[src/rtl/seg_memory_if.sv]
// rtl/seg_memory_if.sv - EX/MEM input and MEM/WB output bundle for the MEM stage
// master drives EX/MEM fields and observes the MEM/WB results; slave is the stage.
interface seg_memory_if #(
   parameter int LEN        = 32,
   parameter int NB_ADDR    = 5,
   parameter int NB_CTRL_WB = 2,
   parameter int NB_CTRL_M  = 9
);
   logic                  i_enable;
   logic [LEN-1:0]        i_PC_branch;
   logic [LEN-1:0]        i_ALU_result;
   logic [LEN-1:0]        i_write_data;
   logic [NB_ADDR-1:0]    i_write_register;
   logic                  i_ALU_zero;
   logic [NB_CTRL_WB-1:0] i_ctrl_wb_bus;
   logic [NB_CTRL_M-1:0]  i_ctrl_mem_bus;

   logic                  o_PC_src;
   logic [LEN-1:0]        o_PC_branch;
   logic [LEN-1:0]        o_read_data;
   logic [LEN-1:0]        o_ALU_result;
   logic [NB_ADDR-1:0]    o_write_register;
   logic [NB_CTRL_WB-1:0] o_ctrl_wb_bus;
   logic                  o_misaligned;

   modport master (
      output i_enable, i_PC_branch, i_ALU_result, i_write_data,
             i_write_register, i_ALU_zero, i_ctrl_wb_bus, i_ctrl_mem_bus,
      input  o_PC_src, o_PC_branch, o_read_data, o_ALU_result,
             o_write_register, o_ctrl_wb_bus, o_misaligned
   );

   modport slave (
      input  i_enable, i_PC_branch, i_ALU_result, i_write_data,
             i_write_register, i_ALU_zero, i_ctrl_wb_bus, i_ctrl_mem_bus,
      output o_PC_src, o_PC_branch, o_read_data, o_ALU_result,
             o_write_register, o_ctrl_wb_bus, o_misaligned
   );
endinterface

[src/rtl/seg_memory.sv]
// rtl/seg_memory.sv - MIPS MEM stage: byte/half/word data memory, branch resolve, MEM/WB register
// Memory is flop-based so that reset clears every word and loads can read combinationally.
module seg_memory #(
   parameter int LEN         = 32,
   parameter int NB_ADDR     = 5,
   parameter int NB_CTRL_WB  = 2,
   parameter int NB_CTRL_M   = 9,
   parameter int NB_MEM_ADDR = 6
) (
   input  logic        i_clk,
   input  logic        i_rst,
   seg_memory_if.slave bus
);
   localparam int DEPTH = 1 << NB_MEM_ADDR;

   logic [LEN-1:0]         r_mem [0:DEPTH-1];
   logic [LEN-1:0]         r_read_data;
   logic [LEN-1:0]         r_ALU_result;
   logic [NB_ADDR-1:0]     r_write_register;
   logic [NB_CTRL_WB-1:0]  r_ctrl_wb_bus;
   logic                   r_misaligned;

   logic                   w_mem_read;
   logic                   w_mem_write;
   logic                   w_branch_eq;
   logic                   w_branch_ne;
   logic [1:0]             w_size;
   logic                   w_unsigned;
   logic                   w_is_byte;
   logic                   w_is_half;
   logic                   w_is_word;
   logic [NB_MEM_ADDR-1:0] w_word_idx;
   logic [1:0]             w_lane;
   logic                   w_misaligned;
   logic [LEN-1:0]         w_word;
   logic [LEN-1:0]         w_shifted;
   logic [15:0]            w_half;
   logic [LEN-1:0]         w_load_data;
   logic [LEN-1:0]         w_store_mask;
   logic [LEN-1:0]         w_store_lanes;
   logic [LEN-1:0]         w_store_word;
   logic                   w_write_en;
   logic [NB_CTRL_WB-1:0]  w_ctrl_wb_next;
   logic                   w_unused_bits;

   assign w_mem_read  = bus.i_ctrl_mem_bus[0];
   assign w_mem_write = bus.i_ctrl_mem_bus[1];
   assign w_branch_eq = bus.i_ctrl_mem_bus[2];
   assign w_branch_ne = bus.i_ctrl_mem_bus[3];
   assign w_size      = bus.i_ctrl_mem_bus[5:4];
   assign w_unsigned  = bus.i_ctrl_mem_bus[6];

   // Size 10 is reserved and treated as a word access.
   assign w_is_byte = (w_size == 2'b00);
   assign w_is_half = (w_size == 2'b01);
   assign w_is_word = w_size[1];

   assign w_word_idx = bus.i_ALU_result[NB_MEM_ADDR+1:2];
   assign w_lane     = bus.i_ALU_result[1:0];

   assign w_misaligned = (w_is_half & w_lane[0]) | (w_is_word & (w_lane != 2'b00));

   assign w_unused_bits = ^{bus.i_ALU_result[LEN-1:NB_MEM_ADDR+2],
                            bus.i_ctrl_mem_bus[NB_CTRL_M-1:7]};

   assign bus.o_PC_src    = (w_branch_eq & bus.i_ALU_zero) | (w_branch_ne & ~bus.i_ALU_zero);
   assign bus.o_PC_branch = bus.i_PC_branch;

   assign w_word    = r_mem[w_word_idx];
   assign w_shifted = w_word >> {w_lane, 3'b000};
   assign w_half    = w_lane[1] ? w_word[31:16] : w_word[15:0];

   always_comb begin
      w_load_data = '0;
      if (w_mem_read && !w_misaligned) begin
         if (w_is_byte) begin
            w_load_data = w_unsigned ? {{(LEN-8){1'b0}}, w_shifted[7:0]}
                                     : {{(LEN-8){w_shifted[7]}}, w_shifted[7:0]};
         end else if (w_is_half) begin
            w_load_data = w_unsigned ? {{(LEN-16){1'b0}}, w_half}
                                     : {{(LEN-16){w_half[15]}}, w_half};
         end else begin
            w_load_data = w_word;
         end
      end
   end

   // Replicate the store data across lanes, then merge under a lane mask.
   always_comb begin
      w_store_mask  = '1;
      w_store_lanes = bus.i_write_data;
      if (w_is_byte) begin
         w_store_mask  = {{(LEN-8){1'b0}}, 8'hFF} << {w_lane, 3'b000};
         w_store_lanes = {4{bus.i_write_data[7:0]}};
      end else if (w_is_half) begin
         w_store_mask  = w_lane[1] ? 32'hFFFF_0000 : 32'h0000_FFFF;
         w_store_lanes = {2{bus.i_write_data[15:0]}};
      end
   end

   assign w_store_word = (w_word & ~w_store_mask) | (w_store_lanes & w_store_mask);
   assign w_write_en   = bus.i_enable & w_mem_write & ~w_misaligned;

   always_comb begin
      w_ctrl_wb_next    = bus.i_ctrl_wb_bus;
      w_ctrl_wb_next[0] = bus.i_ctrl_wb_bus[0] & ~(w_mem_read & w_misaligned);
   end

   always_ff @(posedge i_clk or posedge i_rst) begin
      if (i_rst) begin
         for (int i = 0; i < DEPTH; i++) begin
            r_mem[i] <= '0;
         end
      end else if (w_write_en) begin
         r_mem[w_word_idx] <= w_store_word;
      end
   end

   always_ff @(posedge i_clk or posedge i_rst) begin
      if (i_rst) begin
         r_read_data      <= '0;
         r_ALU_result     <= '0;
         r_write_register <= '0;
         r_ctrl_wb_bus    <= '0;
         r_misaligned     <= 1'b0;
      end else if (bus.i_enable) begin
         r_read_data      <= w_load_data;
         r_ALU_result     <= bus.i_ALU_result;
         r_write_register <= bus.i_write_register;
         r_ctrl_wb_bus    <= w_ctrl_wb_next;
         r_misaligned     <= (w_mem_read | w_mem_write) & w_misaligned;
      end
   end

   assign bus.o_read_data      = r_read_data;
   assign bus.o_ALU_result     = r_ALU_result;
   assign bus.o_write_register = r_write_register;
   assign bus.o_ctrl_wb_bus    = r_ctrl_wb_bus;
   assign bus.o_misaligned     = r_misaligned;
endmodule
[src/flat_wrapper.sv]
// flat-port wrapper written by rule: the top's interface ports become plain ports
module seg_memory_flat 
#(
   parameter int LEN         = 32,
   parameter int NB_ADDR     = 5,
   parameter int NB_CTRL_WB  = 2,
   parameter int NB_CTRL_M   = 9,
   parameter int NB_MEM_ADDR = 6
)
  (i_clk, i_rst, bus_i_enable, bus_i_PC_branch, bus_i_ALU_result, bus_i_write_data, bus_i_write_register, bus_i_ALU_zero, bus_i_ctrl_wb_bus, bus_i_ctrl_mem_bus, bus_o_PC_src, bus_o_PC_branch, bus_o_read_data, bus_o_ALU_result, bus_o_write_register, bus_o_ctrl_wb_bus, bus_o_misaligned);
  seg_memory_if #(.LEN(LEN), .NB_ADDR(NB_ADDR), .NB_CTRL_WB(NB_CTRL_WB), .NB_CTRL_M(NB_CTRL_M)) bus_i ();
  input  logic i_clk;
  input  logic i_rst;
  input wire logic [$bits(bus_i.i_enable)-1:0] bus_i_enable;
  input wire logic [$bits(bus_i.i_PC_branch)-1:0] bus_i_PC_branch;
  input wire logic [$bits(bus_i.i_ALU_result)-1:0] bus_i_ALU_result;
  input wire logic [$bits(bus_i.i_write_data)-1:0] bus_i_write_data;
  input wire logic [$bits(bus_i.i_write_register)-1:0] bus_i_write_register;
  input wire logic [$bits(bus_i.i_ALU_zero)-1:0] bus_i_ALU_zero;
  input wire logic [$bits(bus_i.i_ctrl_wb_bus)-1:0] bus_i_ctrl_wb_bus;
  input wire logic [$bits(bus_i.i_ctrl_mem_bus)-1:0] bus_i_ctrl_mem_bus;
  output wire logic [$bits(bus_i.o_PC_src)-1:0] bus_o_PC_src;
  output wire logic [$bits(bus_i.o_PC_branch)-1:0] bus_o_PC_branch;
  output wire logic [$bits(bus_i.o_read_data)-1:0] bus_o_read_data;
  output wire logic [$bits(bus_i.o_ALU_result)-1:0] bus_o_ALU_result;
  output wire logic [$bits(bus_i.o_write_register)-1:0] bus_o_write_register;
  output wire logic [$bits(bus_i.o_ctrl_wb_bus)-1:0] bus_o_ctrl_wb_bus;
  output wire logic [$bits(bus_i.o_misaligned)-1:0] bus_o_misaligned;
  assign bus_i.i_enable = bus_i_enable;
  assign bus_i.i_PC_branch = bus_i_PC_branch;
  assign bus_i.i_ALU_result = bus_i_ALU_result;
  assign bus_i.i_write_data = bus_i_write_data;
  assign bus_i.i_write_register = bus_i_write_register;
  assign bus_i.i_ALU_zero = bus_i_ALU_zero;
  assign bus_i.i_ctrl_wb_bus = bus_i_ctrl_wb_bus;
  assign bus_i.i_ctrl_mem_bus = bus_i_ctrl_mem_bus;
  assign bus_o_PC_src = bus_i.o_PC_src;
  assign bus_o_PC_branch = bus_i.o_PC_branch;
  assign bus_o_read_data = bus_i.o_read_data;
  assign bus_o_ALU_result = bus_i.o_ALU_result;
  assign bus_o_write_register = bus_i.o_write_register;
  assign bus_o_ctrl_wb_bus = bus_i.o_ctrl_wb_bus;
  assign bus_o_misaligned = bus_i.o_misaligned;
  seg_memory #(.LEN(LEN), .NB_ADDR(NB_ADDR), .NB_CTRL_WB(NB_CTRL_WB), .NB_CTRL_M(NB_CTRL_M), .NB_MEM_ADDR(NB_MEM_ADDR)) u_core (.i_clk(i_clk), .i_rst(i_rst), .bus(bus_i));
endmodule
[config.mk]
export PLATFORM = asap7
export DESIGN_NAME = seg_memory_flat
export DESIGN_NICKNAME = d
export VERILOG_FILES = /design/src/rtl/seg_memory_if.sv /design/src/rtl/seg_memory.sv /design/src/flat_wrapper.sv
export SDC_FILE = /design/constraint.sdc
export NUM_CORES = 2
export LEC_CHECK = 0
export BUFFER_PORTS_ARGS = -buffer_cell BUFx2_ASAP7_75t_R
export CAP_MARGIN = 10
export CELL_PAD_IN_SITES_DETAIL_PLACEMENT = 1
export CELL_PAD_IN_SITES_GLOBAL_PLACEMENT = 1
export CORE_ASPECT_RATIO = 0.6
export CORE_UTILIZATION = 49
export CORNER = WC
export CTS_BUF_LIST = BUFx2_ASAP7_75t_R
export DETAILED_ROUTE_END_ITERATION = 8
export PLACE_DENSITY_LB_ADDON = 0.1
export SYNTH_ARGS = -nofsm -noshare
export SYNTH_HDL_FRONTEND = slang
export SYNTH_SLANG_ARGS = --single-unit
[constraint.sdc]
# times in ps, capacitances in fF
create_clock -name i_clk -period 10780 [get_ports i_clk]
set_input_delay 1078 -clock i_clk [delete_from_list [all_inputs] [get_ports i_clk]]
set_output_delay 1078 -clock i_clk [all_outputs]
set_load 2 [all_outputs]
==> results.sh <==
export IMPL_status="complete, no violations"
export IMPL_clock_latency_ps=282
export IMPL_grt_pass1_wl_mm=68.4
export IMPL_holdPathStages=1
export IMPL_cellPowerDensity_mw_per_mm2=237
export IMPL_p_total_uw=387
export IMPL_synth_commonest_cells="2120 x DFFASRHQNx1, 1751 x AO21x1, 1697 x NOR2x1, 804 x BUFx2, 534 x AND2x2"
export IMPL_relSlewSlack_pct=4.79
export IMPL_finalCriticalPeriod_ps=2388
export IMPL_reg2reg_depth=11
export IMPL_syn_to_final_growth_pct=7.16
export IMPL_synth_seq_cells=2120
export IMPL_ys_types=45
export IMPL_yosys_area_top_type="DFFASRHQNx1"
export IMPL_antenna_cells=0
export IMPL_synth_cells=9564
export IMPL_grt_usage_pct=17.1
export IMPL_cts_made_buffers=357
export IMPL_die_h_um=45.2
export IMPL_crit_type="input port to register"
export IMPL_hold_violations=0
export IMPL_fin_tns_setup_ps=0
export IMPL_worstPathRequired_ps=11023
export IMPL_preCtsSetupSlack_ps=8191
export IMPL_rsz0062_at_grt="false"
export IMPL_drt_pass1_iter_count=4
export IMPL_drtIter0Drc=3398
export IMPL_grtUsagem4_pct=8.00
export IMPL_io_pins=221
export IMPL_final_antenna_net_count=0
export IMPL_die_area_mm2=0.00335
export IMPL_h_tree_depth=5
export IMPL_synth_avg_cell_area_um2=0.159
export IMPL_grt_pass1_vias=97600
export IMPL_synthArstFlopShare_pct=100
export IMPL_rows=159
export IMPL_synth_area_mm2=0.00152
export IMPL_cts_root_buf="BUFx2"
export IMPL_initial_core_util_pct=49.3
export IMPL_ir_drop_mv=0.0822
export IMPL_place_congestion=0.604
export IMPL_ys_flop_type="DFFASRHQNx1"
export IMPL_arrival_ps=2631
export IMPL_fmaxAchievable_mhz=419
export IMPL_routedWlPerCell_um=4.04
export IMPL_drc=0
export IMPL_cts_tree="built"
export IMPL_route_m3_wl_mm=21.9
export IMPL_hold_ws_ps=80.8
export IMPL_end_kind="register"
export IMPL_path_clk_slew_ps=42
export IMPL_clock_sinks=2120
export IMPL_hold_buffers=0
export IMPL_yosysMostFrequentCell="DFFASRHQNx1"
export IMPL_hold_class="register to register"
export IMPL_crit_fanout=53
export IMPL_finalCritPeriodShare_pct=22.2
export IMPL_finalSetupViolCount=0
export IMPL_use_m2_pct=42.9
export IMPL_skew_ps=34.2
export IMPL_synth_top_area_share_pct=52.7
export IMPL_cap_violations=0
export IMPL_grt_busiest_layer="M2"
export IMPL_use_m3_pct=31.7
export IMPL_port_buffers=154
export IMPL_vias=113000
export IMPL_postCtsSetupBuffers=0
export IMPL_grt_overflow=0
export IMPL_startpoint_type="input port"
export IMPL_placed_area_mm2=0.00159
export IMPL_hpwl_mm=31.1
export IMPL_yosysWarnings=1
export IMPL_route_m4_wl_mm=9.50
export IMPL_drt_vias_per_instance=9.25
export IMPL_grt_max_degree=94
export IMPL_drt_total_wl_mm=49.3
export IMPL_nets=11600
export IMPL_drv_slew=0
export IMPL_core_area_mm2=0.00309
export IMPL_yosysSeqAreaShare_pct=52.7
export IMPL_worstMarginPinSlew_ps=305
export IMPL_yosys_top_cells_area="DFFASRHQNx1 53%, AO21x1 10%, NOR2x1 9.7%"
export IMPL_drive_gt1_share_pct=19.6
export IMPL_final_cell_area_mm2=0.00163
export IMPL_die_w_um=74.0
export IMPL_power_leakage_nw=15800
export IMPL_n_fill_cell=19700
export IMPL_clock_path_buffers=4
export IMPL_wl_m2_mm=16.7
export IMPL_fin_ws_ps=8392
export IMPL_post_cts_resized=0
area by class of cell:
class,instances,area [um^2],area share (%)
clock buffers,504,36.7,2.25
clock inverters,61,3.66,0.224
inverters,135,6.18,0.378
multi-input cells,6306,635,38.9
flip-flops and latches,2120,804,49.2
well taps,479,14.0,0.855
tie cells,2120,92.7,5.68
repair buffers,465,41.5,2.54
where the power goes:
| group | internal (mW) | switching [mW] | total (mW) |
|---|---|---|---|
| Combinational | 0.0302 | 0.0425 | 0.0817 |
| Clock | 0.0372 | 0.0673 | 0.105 |
| Sequential | 0.183 | 0.0116 | 0.200 |
| Total | 0.250 | 0.121 | 0.387 |
cell usage in the layout, fill, tap and decap left out, drive strengths merged, types with 18 or more instances in the layout:
cell and instances:
OA22 410, AO221 18, BUF 969, OR2 25
OAI22 489, INV 196, OA211 60, AOI22 41
AOI21 408, OR4 148, TIEHI 2120, NOR2 1698
AND3 93, AO21 1810, DFFASRHQN 2120, AO32 42
AND4 115, NAND2 164, OA21 109, OR3 63
AND2 535
critical path: stages:
cell and delay [ps]:
BUFx5 55, BUFx2 104, BUFx6f 91, OR3x1 155, BUFx5 118, BUFx5 121, BUFx2 141, OAI22x1 43
OR4x1 83, AOI22x1 45, AND4x1 97, NOR2x1 30, AO21x2 108, BUFx2 126, AO21x1 63
stage by stage:
stage	cells	util, %
after floorplan	11700	-
after global routing	12200	52.9
after CTS	12200	52.8
final	12200	52.9
after detailed placement	11600	51.5
after global placement	11600	51.5
worst paths after layout:
path	startpoint	to	slack, ps
min reg2reg	u_core.bus.o_read_data[0]	u_core.bus.o_read_data[0]	81
max	bus_i_ALU_result[4]	u_core.r_mem[1710]	8392
max reg2reg	u_core.r_mem[373]	u_core.r_mem[21]	9767
min	u_core.bus.o_read_data[0]	u_core.bus.o_read_data[0]	81
max in group asynchronous	i_rst	u_core.bus.o_ALU_result[17]	9050
min in group asynchronous	i_rst	u_core.r_mem[97]	837
routing by layer:
layer | vias to the layer above | share of wire, %
M1 | 34900 | -
M2 | 65800 | 34
M3 | 11000 | 44
M4 | 1033 | 19
M5 | 41 | 2.3
M6 | 4 | 0.041
M7 | - | 0.0081
flip-flops by register name (all words and copies together) (netlist names):
register and cells:
u_core.r_mem 2048, u_core.bus.o_ctrl_wb_bus 2, u_core.bus.o_misaligned 1, u_core.bus.o_read_data 32
u_core.bus.o_write_register 5, u_core.bus.o_ALU_result 32
logic make-up after synthesis:
family	count (synthesis)	synth area share (%)
AO/OA/AOI/OAI	3454	25.0
buffers and inverters	1137	5.63
flip-flops	2120	52.7
other	1	0.00287
AND/OR/NAND/NOR	2852	16.7
Power figures use the tool's default switching activity.
